`src/rtl/id_stage_pipe.sv`:
```
// id_stage_pipe: registered RV32I(+M) decode stage with load-use bubble, flush and stall counter
module id_stage_pipe #(
    parameter int XLEN     = 32,
    parameter bit ENABLE_M = 1'b0,
    parameter int CNT_W    = 16
) (
    input  logic             clk,
    input  logic             rst,
    input  logic             if_valid,
    output logic             if_ready,
    input  logic [31:0]      if_inst,
    input  logic [XLEN-1:0]  if_pc,
    input  logic             flush,
    output logic             id_valid,
    input  logic             ex_ready,
    output logic [XLEN-1:0]  id_pc,
    output logic [XLEN-1:0]  id_imm,
    output logic [4:0]       op1_addr,
    output logic [4:0]       op2_addr,
    output logic [4:0]       rd_addr,
    output logic [4:0]       fn,
    output logic [1:0]       op1,
    output logic [2:0]       op2,
    output logic             mem_wen,
    output logic             rf_wen,
    output logic [1:0]       wb_sel,
    output logic             illegal,
    output logic [CNT_W-1:0] hazard_cnt
);
    localparam logic [4:0] ALU_X = 5'd0, ALU_ADD = 5'd1, ALU_SUB = 5'd2, ALU_AND = 5'd3, ALU_OR = 5'd4;
    localparam logic [4:0] ALU_XOR = 5'd5, ALU_SLL = 5'd6, ALU_SRL = 5'd7, ALU_SRA = 5'd8, ALU_SLT = 5'd9;
    localparam logic [4:0] ALU_SLTU = 5'd10, BR_BEQ = 5'd11, BR_BNE = 5'd12, BR_BLT = 5'd13;
    localparam logic [4:0] ALU_JALR = 5'd17, ALU_MUL = 5'd18;
    localparam logic [1:0] OP1_X = 2'd0, OP1_RS1 = 2'd1, OP1_PC = 2'd2;
    localparam logic [2:0] OP2_X = 3'd0, OP2_RS2 = 3'd1, OP2_IMI = 3'd2, OP2_IMS = 3'd3, OP2_IMJ = 3'd4, OP2_IMU = 3'd5;
    localparam logic MEN_X = 1'b0, MEN_S = 1'b1, REN_X = 1'b0, REN_S = 1'b1;
    localparam logic [1:0] WB_X = 2'd0, WB_ALU = 2'd1, WB_MEM = 2'd2, WB_PC = 2'd3;

    typedef struct packed {
        logic            valid;
        logic            is_load;
        logic [XLEN-1:0] pc;
        logic [XLEN-1:0] imm;
        logic [4:0]      rs1;
        logic [4:0]      rs2;
        logic [4:0]      rd;
        logic [4:0]      fn;
        logic [1:0]      op1;
        logic [2:0]      op2;
        logic            mem_wen;
        logic            rf_wen;
        logic [1:0]      wb_sel;
        logic            illegal;
    } slot_t;

    slot_t            slot_q, slot_d, dec;
    logic [CNT_W-1:0] hazard_cnt_q, hazard_cnt_d;
    logic             ok, hazard, uses_rs1, uses_rs2, fire_in, fire_out;
    logic [6:0]       opc, f7;
    logic [2:0]       f3;
    logic [XLEN-1:0]  imm_i, imm_s, imm_b, imm_j, imm_u;

    function automatic logic [4:0] alu_fn(input logic [2:0] f, input logic alt);
        case (f)
            3'b000:  return alt ? ALU_SUB : ALU_ADD;
            3'b001:  return ALU_SLL;
            3'b010:  return ALU_SLT;
            3'b011:  return ALU_SLTU;
            3'b100:  return ALU_XOR;
            3'b101:  return alt ? ALU_SRA : ALU_SRL;
            3'b110:  return ALU_OR;
            default: return ALU_AND;
        endcase
    endfunction

    assign opc   = if_inst[6:0];
    assign f3    = if_inst[14:12];
    assign f7    = if_inst[31:25];
    assign imm_i = XLEN'($signed(if_inst[31:20]));
    assign imm_s = XLEN'($signed({if_inst[31:25], if_inst[11:7]}));
    assign imm_b = XLEN'($signed({if_inst[31], if_inst[7], if_inst[30:25], if_inst[11:8], 1'b0}));
    assign imm_j = XLEN'($signed({if_inst[31], if_inst[19:12], if_inst[20], if_inst[30:21], 1'b0}));
    assign imm_u = XLEN'($signed({if_inst[31:12], 12'b0}));

    always_comb begin
        dec       = '0;
        ok        = 1'b1;
        dec.valid = 1'b1;
        dec.pc    = if_pc;
        dec.rs1   = if_inst[19:15];
        dec.rs2   = if_inst[24:20];
        dec.rd    = if_inst[11:7];
        case (opc)
            7'h03: begin
                ok = f3 == 3'b010;
                dec.is_load = 1'b1;
                {dec.fn, dec.op1, dec.op2, dec.rf_wen, dec.wb_sel, dec.imm} = {ALU_ADD, OP1_RS1, OP2_IMI, REN_S, WB_MEM, imm_i};
            end
            7'h23: begin
                ok = f3 == 3'b010;
                {dec.fn, dec.op1, dec.op2, dec.mem_wen, dec.wb_sel, dec.imm} = {ALU_ADD, OP1_RS1, OP2_IMS, MEN_S, WB_X, imm_s};
            end
            7'h13: begin
                ok = f3 == 3'b001 ? f7 == 7'b0 : f3 == 3'b101 ? (f7 == 7'b0 || f7 == 7'b0100000) : 1'b1;
                dec.fn = alu_fn(f3, f3 == 3'b101 && f7[5]);
                {dec.op1, dec.op2, dec.rf_wen, dec.wb_sel, dec.imm} = {OP1_RS1, OP2_IMI, REN_S, WB_ALU, imm_i};
            end
            7'h33: begin
                // funct7=0000001 selects the M-extension group, ordered by funct3
                ok = f7 == 7'b0000001 ? ENABLE_M : (f7 == 7'b0 || (f7 == 7'b0100000 && (f3 == 3'b000 || f3 == 3'b101)));
                dec.fn = f7 == 7'b0000001 ? ALU_MUL + 5'(f3) : alu_fn(f3, f7[5]);
                {dec.op1, dec.op2, dec.rf_wen, dec.wb_sel} = {OP1_RS1, OP2_RS2, REN_S, WB_ALU};
            end
            7'h63: begin
                ok = f3 != 3'b010 && f3 != 3'b011;
                dec.fn = f3 == 3'b000 ? BR_BEQ : f3 == 3'b001 ? BR_BNE : BR_BLT + 5'(f3 - 3'd4);
                {dec.op1, dec.op2, dec.wb_sel, dec.imm} = {OP1_RS1, OP2_RS2, WB_X, imm_b};
            end
            7'h6F: {dec.fn, dec.op1, dec.op2, dec.rf_wen, dec.wb_sel, dec.imm} = {ALU_ADD, OP1_PC, OP2_IMJ, REN_S, WB_PC, imm_j};
            7'h67: begin
                ok = f3 == 3'b000;
                {dec.fn, dec.op1, dec.op2, dec.rf_wen, dec.wb_sel, dec.imm} = {ALU_JALR, OP1_RS1, OP2_IMI, REN_S, WB_PC, imm_i};
            end
            7'h37: {dec.fn, dec.op1, dec.op2, dec.rf_wen, dec.wb_sel, dec.imm} = {ALU_ADD, OP1_X, OP2_IMU, REN_S, WB_ALU, imm_u};
            7'h17: {dec.fn, dec.op1, dec.op2, dec.rf_wen, dec.wb_sel, dec.imm} = {ALU_ADD, OP1_PC, OP2_IMU, REN_S, WB_ALU, imm_u};
            default: ok = 1'b0;
        endcase
        if (!ok) begin
            {dec.is_load, dec.imm, dec.fn, dec.op1, dec.op2} = {1'b0, {XLEN{1'b0}}, ALU_X, OP1_X, OP2_X};
            {dec.mem_wen, dec.rf_wen, dec.wb_sel, dec.illegal} = {MEN_X, REN_X, WB_X, 1'b1};
        end
    end

    // hazard looks at if_inst even without if_valid so if_ready never depends on if_valid
    assign uses_rs1 = !(opc inside {7'h37, 7'h17, 7'h6F});
    assign uses_rs2 = opc inside {7'h33, 7'h63, 7'h23};
    assign hazard   = slot_q.valid && slot_q.is_load && slot_q.rd != 5'd0 &&
                      ((uses_rs1 && if_inst[19:15] == slot_q.rd) || (uses_rs2 && if_inst[24:20] == slot_q.rd));
    assign if_ready = !flush && !hazard && (!slot_q.valid || ex_ready);
    assign fire_in  = if_valid && if_ready;
    assign fire_out = slot_q.valid && ex_ready;

    always_comb begin
        slot_d       = fire_in ? dec : (flush || fire_out) ? '0 : slot_q;
        hazard_cnt_d = (if_valid && hazard && !flush && !(&hazard_cnt_q)) ? hazard_cnt_q + 1'b1 : hazard_cnt_q;
    end

    always_ff @(posedge clk) begin
        if (rst) begin
            slot_q       <= '0;
            hazard_cnt_q <= '0;
        end else begin
            slot_q       <= slot_d;
            hazard_cnt_q <= hazard_cnt_d;
        end
    end

    assign id_valid   = slot_q.valid;
    assign id_pc      = slot_q.pc;
    assign id_imm     = slot_q.imm;
    assign op1_addr   = slot_q.rs1;
    assign op2_addr   = slot_q.rs2;
    assign rd_addr    = slot_q.rd;
    assign fn         = slot_q.fn;
    assign op1        = slot_q.op1;
    assign op2        = slot_q.op2;
    assign mem_wen    = slot_q.mem_wen;
    assign rf_wen     = slot_q.rf_wen;
    assign wb_sel     = slot_q.wb_sel;
    assign illegal    = slot_q.illegal;
    assign hazard_cnt = hazard_cnt_q;
endmodule

```
`config.mk`:
```
export PLATFORM = asap7
export DESIGN_NAME = id_stage_pipe
export DESIGN_NICKNAME = d
export VERILOG_FILES = /design/src/rtl/id_stage_pipe.sv
export SDC_FILE = /design/constraint.sdc
export NUM_CORES = 1
export LEC_CHECK = 0
export BUFFER_PORTS_ARGS = -buffer_cell BUFx3_ASAP7_75t_R
export CAP_MARGIN = 20
export CORE_MARGIN = 1.5
export CORE_UTILIZATION = 45
export CORNER = BC
export DETAILED_ROUTE_END_ITERATION = 6
export PLACE_DENSITY_LB_ADDON = 0.15
export SLEW_MARGIN = 10
export SYNTH_ARGS = -nofsm -noshare
export SYNTH_HDL_FRONTEND = slang
export SYNTH_SLANG_ARGS = --single-unit
```
`constraint.sdc`:
```
# times in ps, capacitances in fF
create_clock -name clk -period 330 [get_ports clk]
set_input_delay 33 -clock clk [delete_from_list [all_inputs] [get_ports clk]]
set_output_delay 33 -clock clk [all_outputs]
set_load 5 [all_outputs]
```
[After elaboration in Yosys (flattened, before gate mapping)]
Index checks and enable logic that the tools add are counted.
W data, S select, Z words.
Storage, ports and cells
  register bits: 112
  latch bits: 0
  RAM bits: 0
  bits in read-only memories: 0
  word-level logic and storage cells: 104
  memories: 0
Cells by class
  add/subtract/negate cells: 4
  multipliers: 0
  div/mod/pow operators: 0
  order comparisons: 0
  equal/unequal tests: 21
  shift-type cells: 0
  muxes and demuxes: 24
  bitwise logic cells: 0
  reductions and logical operators: 40
Operator list (number)
  $mux W96: 2
  $pmux W32 S5: 1
  $pmux W10 S9: 1
  $pmux W4 S7: 2
  $mux W32: 1
  $eq A7 B6 Y1 const B: 4
  $eq A7 B7 Y1 const B: 3
  $add A16 B1 Y16 const B: 1
  $reduce_and A16 Y1: 1
  $logic_and A1 B1 Y1: 15
  $mux W15: 1
  $mux W5: 3
  $eq A7 B5 Y1 const B: 2
  $eq A5 B5 Y1: 2
  $eq A3 B3 Y1 const B: 3
  $mux W4: 2
  $eq A7 B1 Y1 const B: 1
  $eq A7 B2 Y1 const B: 1
  $logic_not A7 Y1: 1
  $mux W1: 7
  $reduce_or A7 Y1: 1
  $eq A3 B2 Y1 const B: 2
  $logic_or A1 B1 Y1: 6
  $ne A3 B2 Y1 const B: 2
  other kinds (15): 24

[Logic depth before layout (Yosys ltp)]
Gate-level depths: netlist of run 1.
  depth in word-level cells: 11
  depth in mapped cells: 8
  gate-level depth less buffers: 6

[Least setup slack after synthesis of run 1]
Ideal clock, no wire load.
  path kind: reg-to-reg
  start: reg slot_q (netlist bit rd_addr[4])
  end: reg slot_q (netlist bit id_imm[22])
  arrival: 233.5 ps
  slack: 81.5 ps
  stages on the path, launching flop included: 9
  path buffers: 2
  period minus slack after synthesis: 248.5 ps
  cells stage by stage: DFFHQNx1 > AND5x1 > OR5x1 > OR4x2 > NAND3x1 > BUFx4f > BUFx3 > AND3x1 > OA21x2
Between the ends
  longest elaborated chain between the ends: 9
Ends and longest elaborated chain
  start: declaration: RTL line 56  | slot_t slot_q, slot_d, dec;
  start signal: assignment: RTL line 153  | slot_q <= slot_d;
  $eq A5 B5 Y1: RTL line 138  | ((uses_rs1 && if_inst[19:15] == slot_q.rd) || (uses_rs2 && if_inst[24:20] == slot_q.rd));
  $logic_and A1 B1 Y1: RTL line 138
  $logic_or A1 B1 Y1: RTL line 138
  $logic_and A1 B1 Y1 *: RTL line 137  | assign hazard = slot_q.valid && slot_q.is_load && slot_q.rd != 5'd0 &&
  $logic_not A1 Y1 *: RTL line 139  | assign if_ready = !flush && !hazard && (!slot_q.valid || ex_ready);
  $logic_and A1 B1 Y1 * (2 in series): RTL line 139
  $logic_and A1 B1 Y1 *: RTL line 140  | assign fire_in = if_valid && if_ready;
  $mux W96 / $reduce_bool A2 Y1 (equally long branches)
Every way passes the cells marked *; elsewhere a longest branch is shown, timed or not.
A chain may end at the register's enable or synchronous reset.

[Worst setup path in the final report of run 1]
  start: reg slot_q (netlist bit rd_addr[4])
  end: reg slot_q (netlist bit id_imm[18])
Same word-level chain as after synthesis.

==> results of run 1 <==
==> power by group through the flow <==
stage | registers [W] | clock network (W) | logic, W
2_1_floorplan | 0.000542 | 0 | 0.000116
6_report | 0.000522 | 0.000363 | 0.000162
4_1_cts | 0.000522 | 0.000367 | 0.000162
3_3_place_gp | 0.000543 | 0 | 0.000159
3_5_place_dp | 0.000543 | 0 | 0.000160
5_1_grt | 0.000523 | 0.000381 | 0.000168
==> what timing repair did <==
action | CTS | global route
gates resized for setup | 0 | 0
hold endpoints to repair | 11 | 0
hold buffers | 9 | 0
==> logic make-up after synthesis <==
group / count (synthesis) / share of synthesized area (%)
flip-flops: 112 / 34.5
AO/OA/AOI/OAI: 180 / 21.5
buffers and inverters: 270 / 17.2
XOR/XNOR: 12 / 2.10
AND/OR/NAND/NOR: 250 / 24.7
==> metal layers <==
layer | vias up | GRT usage, % | wire length (um)
M4 | 115 | 3.16 | 245
M5 | 0 | 2.66 | 106
M6 | 0 | 0 | 0
M1 | 2800 | - | -
M2 | 3786 | 21.5 | 926
M7 | - | 0 | 0
M3 | 521 | 16.4 | 1020
==> per-stage QoR <==
step                utilization, %  power, W  instances  setup slack, ps  area, um2
detailed placement            50.1  0.000702        976             43.7        104
floorplan                        -  0.000659        824             81.5       94.6
global placement              50.1  0.000701        976             45.7        104
CTS                           51.7   0.00105       1001             53.1        107
finish                        51.7   0.00105       1001             44.0        107
global route                  51.7   0.00107       1001             39.7        107
==> flip-flops by register name, indices dropped and copies added, names as in the netlist <==
signal	flops
fn	5
hazard_cnt	16
id_imm	32
id_pc	32
id_valid	1
illegal	1
mem_wen	1
op1	2
op1_addr	5
op2	3
op2_addr	5
rd_addr	5
rf_wen	1
slot_q	1
wb_sel	2
==> path summary, 6_finish.rpt <==
check / to / slack (ps) / cells after the start
max: id_imm[18] / 44 / 7
min: id_pc[12] / 6 / 3
max reg2reg: id_imm[18] / 44 / 7
min reg2reg: hazard_cnt[15] / 37 / 1
==> final cells by class <==
type	instances	area (um2)	area share (%)
timing repair buffer	198	17.4	16.2
tap	106	3.09	2.89
clock buffer	13	2.10	1.96
multi-input combinational	442	45.8	42.8
clock inverter	3	0.496	0.463
sequential	112	32.7	30.5
inverter	127	5.57	5.20
==> worst register-to-register path, stage delays in order (launching register included) <==
cell and delay, ps:
DFFHQNx1_ASAP7_75t_R 52, AND5x1_ASAP7_75t_R 30, OR5x1_ASAP7_75t_R 32, OR4x2_ASAP7_75t_R 43, NAND3x2_ASAP7_75t_R 26, BUFx3_ASAP7_75t_R 39
AND3x1_ASAP7_75t_R 42, OA21x2_ASAP7_75t_R 17
==> synth_stat cells (all sizes together), types with 5 or more instances <==
master | count | area, um2
BUF | 143 | 10.7
INV | 127 | 5.55
DFFHQN | 112 | 32.7
AND3 | 110 | 9.64
OA21 | 77 | 7.86
AND2 | 55 | 4.81
AO21 | 39 | 3.41
OR3 | 22 | 1.92
AO22 | 20 | 2.78
NOR2 | 11 | 0.962
XNOR2 | 11 | 1.82
AND4 | 10 | 1.04
AO32 | 9 | 1.05
OR4 | 9 | 0.948
AND5 | 8 | 1.11
AOI21 | 7 | 0.816
OA211 | 7 | 0.816
OR2 | 7 | 0.612
OR5 | 7 | 0.816
NAND2 | 6 | 0.525
AO221 | 5 | 0.729
==> results_dict.tcl, run 1 <==
set metrics [dict create \
    place_hpwl_mm 1.71 \
    wire_length_of_the_first_global_routing_pass_mm 3.51 \
    insertedDiodeCount 0 \
    cts_buffer_depth 2 \
    timing.setup.critical_path_class "reg -> reg" \
    timing.final.setup_violations 0 \
    power_report.internal_total_w 0.000769 \
    cp_data_arrival_time_ps 329 \
    type_of_origin_of_the_critical_path "flop" \
    worst_pin_slew_ps 118 \
    gr-total-overflow 0 \
    grt_pass1_vias 6574 \
    placement.io_buffers 180 \
    cts_inserted_buffers 9 \
    yosysWarningCount 1 \
    via_count 7222 \
    peakVddDrop_mv 2.55 \
    critical_path_s_top_delay_family "simple AND/OR/NAND/NOR gates" \
    layout_common_cells "186 x BUFx3_ASAP7_75t_R, 126 x INVx1_ASAP7_75t_R, 112 x DFFHQNx1_ASAP7_75t_R" \
    timing.setup.tns_ps 0 \
    status "finished clean" \
    syn_area_per_cell_um2 0.115 \
    power_density_nw_per_um2 9780 \
    power.net_switching_w 0.000278 \
    cts-root-buf "BUFx4_ASAP7_75t_R" \
    clock_power_share_pct 34.7 \
    ant_nets 0 \
    finClkSkew_ps 4.12 \
    final_min_period_over_clock_period_pct 86.7 \
    cp.required_ps 373 \
    power_frac_comb_pct 15.5 \
    critPathMaxFanout 37 \
    route.detailed.drc 0 \
    floorplan.rows 53 \
    die_width_um 17.5 \
    crit_slowest_cell "DFFHQNx1_ASAP7_75t_R" \
    drt_wl_total_mm 2.30 \
    postSynthRegisterBits 112 \
    hold_wc_path_type "in -> reg" \
    power.leakage_nw 75.4 \
    drt_iter0_drc 192 \
    global_route.usage.total_pct 8.91 \
    share_of_final_layout_standard_cells_stronger_than_drive_strength_1_pct 44.0 \
    syn_area_um2 94.6 \
    wl_per_cell_um 2.29 \
    synth-seq-area-share_pct 34.5 \
    htree_levels 3 \
    worst_setup_path_startpoint "rd_addr[4]" \
    die_area_um2 306 \
    power_frac_seq_pct 49.8 \
    initial_utilization_pct 45.7 \
    most_common_flop_cell_mapped_by_yosys "DFFHQNx1_ASAP7_75t_R" \
    clock_latency_ps 53 \
    drt_pre_antenna_iters 4 \
    timing.critical_path.slowest_cell_delay_ps 52 \
    critical_path.endpoint_type "flop" \
    cts_num_sinks 112 \
    worst_min_path_start "if_pc[12]" \
    hold_slack_ps 5.70 \
    chipHeight_um 17.5 \
    setup_repair_after_global_routing_missed_its_margin "no" \
    fmax_mhz 3500 \
    maxSlewHeadroom_pct 63.0 \
    fp.coreArea_um2 207 \
    synth.distinct_cells 43 \
    cts_tree "done" \
    critical_path.reg2reg.startpoint "rd_addr[4]" \
    post-cts-setup-buffers 0 \
    flow.area_growth_from_synthesis_pct 13.2 \
    cp.buffers_inverters 1 \
    top_level_ports 181 \
    crit_chain "AND5x1, OR5x1, OR4x2, NAND3x2, BUFx3, AND3x1, OA21x2" \
    clkTransAtPathRegs_ps 26 \
    gp_congestion 0.557 \
    layout.nets 959 \
    ys_async_sr_fraction_pct 0 \
    fillCellCount 1147 \
    post_drt_via_cell_ratio 7.21 \
    hold_violations 0 \
    switching_share_pct 26.6 \
    grt_start_max_net_pins 47 \
    netlist_instances 824 \
    timing.final.crit_period_ps 286 \
    maxSlewViolCount 0 \
    drv_cap 0 \
    final_common_cell "BUFx3_ASAP7_75t_R" \
    syn-num-nets 893 \
]
Power figures use the tool's default switching activity.
==> run 2, diff against run 1 <==
GPL_TIMING_DRIVEN = 0   (was unset)
==> run 2 against run 1 <==
  * Design area is 8.4% higher
  * First-iteration DRC count is 0.52% lower
  * Critical endpoint is now if_ready
  * Die area stayed put
  * Core utilization is 4.4 points higher
==> results_dict.tcl, run 2 (same netlist as run 1, synthesis figures left out) <==
set metrics [dict create \
    chipHeight_um 17.5 \
    maxSlewHeadroom_pct 82.5 \
    grt_start_max_net_pins 20 \
    hold_slack_ps 4.40 \
    clock_latency_ps 53 \
    layout_common_cells "189 x BUFx3_ASAP7_75t_R, 140 x BUFx2_ASAP7_75t_R, 127 x INVx1_ASAP7_75t_R" \
    timing.final.crit_period_ps 273 \
    power_density_nw_per_um2 8770 \
    global_route.usage.total_pct 9.12 \
    ant_nets 0 \
    power.leakage_nw 83.1 \
    htree_levels 3 \
    cp.required_ps 297 \
    final_common_cell "BUFx3_ASAP7_75t_R" \
    type_of_origin_of_the_critical_path "flop" \
    post-cts-setup-buffers 0 \
    critical_path.endpoint_type "output port" \
    final_min_period_over_clock_period_pct 82.9 \
    clkTransAtPathRegs_ps 28 \
    drt_wl_total_mm 2.34 \
    fmax_mhz 3660 \
    finClkSkew_ps 4.36 \
    layout.nets 1091 \
    place_ws_ps 62.1 \
    fp.coreArea_um2 207 \
    gp_congestion 0.555 \
    cts_inserted_buffers 9 \
    critical_path.reg2reg.startpoint "rd_addr[4]" \
    wire_length_of_the_first_global_routing_pass_mm 3.58 \
    maxSlewViolCount 0 \
    worst_min_path_start "if_pc[4]" \
    setup_repair_after_global_routing_missed_its_margin "no" \
    wl_per_cell_um 2.06 \
    cts-root-buf "BUFx4_ASAP7_75t_R" \
    critPathMaxFanout 6 \
    share_of_final_layout_standard_cells_stronger_than_drive_strength_1_pct 51.0 \
    grt_pass1_vias 6967 \
    route.detailed.drc 0 \
    cts_tree "done" \
    cts_buffer_depth 2 \
    post_drt_via_cell_ratio 6.75 \
    hold_wc_path_type "in -> reg" \
    peakVddDrop_mv 3.20 \
    dr_wl_m3_um 980 \
    drt_iter0_drc 191 \
    die_width_um 17.5 \
    worst_pin_slew_ps 55.9 \
    worst_setup_path_startpoint "rd_addr[4]" \
    die_area_um2 306 \
    place_hpwl_mm 1.83 \
    drt_pre_antenna_iters 4 \
    timing.setup.tns_ps 0 \
    cp_data_arrival_time_ps 240 \
    wl_m2_um 989 \
    utilization_pct 56.0 \
    floorplan.rows 53 \
    insertedDiodeCount 0 \
    gr-total-overflow 0 \
    routed-wl-m4_um 227 \
    placement.io_buffers 178 \
    timing.final.setup_violations 0 \
    via_count 7645 \
    setup_ws_ps 56.5 \
    hold_violations 0 \
    top_level_ports 181 \
    timing.setup.critical_path_class "reg -> out" \
    flow.area_growth_from_synthesis_pct 22.7 \
    fillCellCount 1217 \
    cts_num_sinks 112 \
    drv_cap 0 \
    initial_utilization_pct 45.7 \
    status "finished clean" \
]
run 2: what timing repair did:
action,in CTS,in global routing
resized for setup,0,0
hold buffers,9,0
hold endpoints to repair,10,0
run 2: final cells by class:
cell class	instances	area, um2	area share [%]
buffer	143	10.7	9.22
clock buffer	11	1.43	1.23
clock inverter	5	0.758	0.653
inverter	127	5.55	4.79
multi-input combinational	442	45.7	39.3
sequential	112	32.7	28.1
tap	106	3.09	2.66
timing repair buffer	187	16.2	14.0
run 2: final timing paths:
kind                                       end  slack (ps)  cells past startpoint
worst max-delay path                  if_ready          57                      5
worst min-delay path                  id_pc[4]           4                      3
worst max register to register       id_pc[12]          61                      8
worst min register to register  hazard_cnt[15]          38                      1
run 2: stage by stage:
step / cell area [um2] / cells / power [W]
after floorplan: 94.6 / 824 / 0.000659
after global placement: 113 / 1108 / 0.000718
after detailed placement: 113 / 1108 / 0.000718
after CTS: 116 / 1133 / 0.00102
after global routing: 116 / 1133 / 0.00104
final: 116 / 1133 / 0.00102
run 2: worst max-delay path, cell delays in order, from the launching register on:
cell	delay, ps
DFFHQNx1_ASAP7_75t_R	52
AND5x1_ASAP7_75t_R	29
OR5x1_ASAP7_75t_R	31
OR4x2_ASAP7_75t_R	41
AND4x1_ASAP7_75t_R	18
BUFx3_ASAP7_75t_R	16
run 2: where the power goes:
group | switching [W] | internal [W]
clock network | 0.000194 | 0.000124
registers | 0.00000373 | 0.000518
logic | 0.0000931 | 0.0000845
total | 0.000290 | 0.000727
run 2: layer usage:
layer / track usage, % / vias up / part of all wire (%)
M7: 0 / - / 0
M6: 0 / 0 / 0
M5: 3.72 / 2 / 5.9
M4: 2.54 / 113 / 9.7
M3: 15.7 / 480 / 42
M2: 23.0 / 3986 / 42
M1: - / 3064 / -
==> run 3, diff against run 2 <==
ABC_AREA = 1   (was unset)
clock period = 270 ps   (was 330 ps; I/O delays follow)
==> run 3 against run 2 <==
  * Worst hold slack got worse by 1.8 ps
  * Via count increased by 8.7%
  * First-iteration DRC count decreased by 30%
  * Die area increased by 15%
  * Sequential share of layout area decreased by 4.7 points
  * Synthesized area increased by 18%
  * Largest cell class unchanged
  * Non-clock buffer count increased by 69
==> results_dict.tcl, run 3 <==
set metrics [dict create \
    flow.area_growth_from_synthesis_pct 24.7 \
    finClkSkew_ps 5.07 \
    syn_area_um2 112 \
    netlist_top_cells_area "DFFHQNx1_ASAP7_75t_R 29%, NAND2x1_ASAP7_75t_R 19%, AOI21x1_ASAP7_75t_R 14%" \
    post_drt_via_cell_ratio 5.97 \
    cts-root-buf "BUFx4_ASAP7_75t_R" \
    cts_inserted_buffers 9 \
    yosysWarningCount 1 \
    timing.final.crit_period_ps 260 \
    fp.coreArea_um2 242 \
    timing.setup.tns_ps 0 \
    hold_violations 0 \
    wire_length_of_the_first_global_routing_pass_mm 3.89 \
    grt_start_max_net_pins 22 \
    placement.io_buffers 174 \
    utilization_pct 57.6 \
    design_area_um2 139 \
    cp.required_ps 310 \
    critPathMaxFanout 10 \
    synth.distinct_cells 26 \
    initial_utilization_pct 46.2 \
    ant_nets 0 \
    cts_tree "done" \
    drt_wl_total_mm 2.50 \
    drt_pre_antenna_iters 3 \
    top_level_ports 181 \
    clkTransAtPathRegs_ps 29 \
    timing.setup.critical_path_class "reg -> reg" \
    layout.nets 1341 \
    hold_wc_path_type "in -> reg" \
    timing.final.setup_violations 0 \
    peakVddDrop_mv 3.73 \
    power.leakage_nw 92.9 \
    critical_path.reg2reg.startpoint "rd_addr[2]" \
    grt_pass1_vias 7788 \
    most_common_flop_cell_mapped_by_yosys "DFFHQNx1_ASAP7_75t_R" \
    final_common_cell "NAND2x1_ASAP7_75t_R" \
    synth.most_common_cell "NAND2x1_ASAP7_75t_R" \
    drt_iter0_drc 133 \
    global_route.usage.total_pct 8.67 \
    netlist_instances 1002 \
    wl_per_cell_um 1.79 \
    layout_common_cells "247 x NAND2x1_ASAP7_75t_R, 205 x BUFx2_ASAP7_75t_R, 188 x BUFx3_ASAP7_75t_R" \
    type_of_origin_of_the_critical_path "flop" \
    cts_buffer_depth 2 \
    via_count 8308 \
    share_of_final_layout_standard_cells_stronger_than_drive_strength_1_pct 37.8 \
    status "finished clean" \
    die_width_um 18.8 \
    place_hpwl_mm 1.97 \
    die_area_um2 352 \
    insertedDiodeCount 0 \
    power_density_nw_per_um2 9530 \
    fmax_mhz 3850 \
    routed-wl-m4_um 200 \
    wl_m2_mm 1.00 \
    drv_cap 0 \
    chipHeight_um 18.8 \
    gr-total-overflow 0 \
    route.detailed.drc 0 \
    syn_area_per_cell_um2 0.111 \
    htree_levels 3 \
    postSynthRegisterBits 112 \
    synthTopCellsByCount "248 x NAND2x1_ASAP7_75t_R, 139 x INVx1_ASAP7_75t_R, 138 x AOI21x1_ASAP7_75t_R" \
    synth_top_area_share_pct 29.3 \
    final_min_period_over_clock_period_pct 96.1 \
    gp_congestion 0.571 \
    worst_min_path_start "if_inst[16]" \
    maxSlewViolCount 0 \
    netlist.top_cell.by_area "DFFHQNx1_ASAP7_75t_R" \
    synth-seq-area-share_pct 29.3 \
    cp_data_arrival_time_ps 300 \
    dr_wl_m3_mm 1.19 \
    critical_path.endpoint_type "flop" \
    ys_async_sr_fraction_pct 0 \
    cts_num_sinks 112 \
    clock_latency_ps 53 \
    floorplan.rows 57 \
    syn-num-nets 1071 \
    setup_repair_after_global_routing_missed_its_margin "no" \
    worst_setup_path_startpoint "rd_addr[2]" \
    worst_pin_slew_ps 78.9 \
    placed_cell_area_um2 130 \
    maxSlewHeadroom_pct 75.3 \
    fillCellCount 1443 \
]
-- run 3: cell type report --
type,count,area (um2),area share (%)
Clock buffer,10,1.36,0.974
Inverter,143,6.33,4.55
Sequential cell,112,32.7,23.5
Timing Repair Buffer,259,21.5,15.4
Clock inverter,6,1.33,0.953
Multi-Input combinational cell,607,61.9,44.5
Tap cell,114,3.32,2.39
Buffer,140,10.8,7.75
-- run 3: cells by family (layout without fill, tap and decap cells) --
kind of cell,after synthesis,after routing,synth area share [%]
DFF,112,112,29.3
xor gates and xnor gates,23,23,3.30
and+or+nand+nor,398,398,32.8
AOI/OAI and AO/OA,186,186,19.3
buffers and inverters,283,558,15.3
-- run 3: path summary, 6_finish.rpt --
| path | to | slack [ps] | depth (start not counted) |
|---|---|---|---|
| worst max-delay path | op1[1] | 10 | 10 |
| worst min-delay path | op1_addr[1] | 3 | 4 |
| worst min register to register | id_pc[26] | 49 | 3 |
| worst max register to register | op1[1] | 10 | 10 |
-- run 3: power breakdown --
group | internal (W) | total (W) | leakage (nW) | switching, W
Clock | 0.000156 | 0.000413 | 1.81 | 0.000256
Sequential | 0.000634 | 0.000638 | 18.4 | 0.00000410
Combinational | 0.000113 | 0.000276 | 72.6 | 0.000163
Total | 0.000903 | 0.00133 | 92.9 | 0.000423
-- run 3: critical path: stages, from the launching register on --
cell                  delay [ps]
DFFHQNx1_ASAP7_75t_R          52
XOR2x2_ASAP7_75t_R            27
NAND3x1_ASAP7_75t_R           13
NOR2x1_ASAP7_75t_R            13
NAND2x2_ASAP7_75t_R           12
AOI21x1_ASAP7_75t_R           17
NOR3x1_ASAP7_75t_R            25
BUFx3_ASAP7_75t_R             30
BUFx3_ASAP7_75t_R             29
NAND2x1_ASAP7_75t_R           13
AOI21x1_ASAP7_75t_R            9
-- run 3: routing by layer --
metal | global-route usage (%) | up-vias
M7 | 0 | -
M6 | 0 | 0
M5 | 2.61 | 2
M4 | 2.22 | 107
M3 | 17.4 | 382
M2 | 19.9 | 4331
M1 | - | 3486
-- run 3: through the flow --
| step | std cells | total power, W | hold WS [ps] | setup slack (ps) |
|---|---|---|---|---|
| 6_report | 1391 | 0.00133 | 2.58 | 10.4 |
| 5_1_grt | 1391 | 0.00136 | 0.520 | 4.13 |
| 4_1_cts | 1388 | 0.00133 | 1.02 | 9.40 |
| 3_5_place_dp | 1290 | 0.000913 | 44.4 | -3.89 |
| 3_3_place_gp | 1290 | 0.000913 | 44.1 | -2.59 |
| 2_1_floorplan | 1002 | 0.000840 | 32.2 | 19.6 |
-- run 3: what timing repair did --
action / 4_1_cts / 5_1_grt
endpoints found under the hold margin: 47 / 0
setup endpoints to repair: 10 / 6
setup buffers: 1 / 3
pin swaps: 2 / 1
resized for setup: 1 / 0
hold buffers: 81 / 0
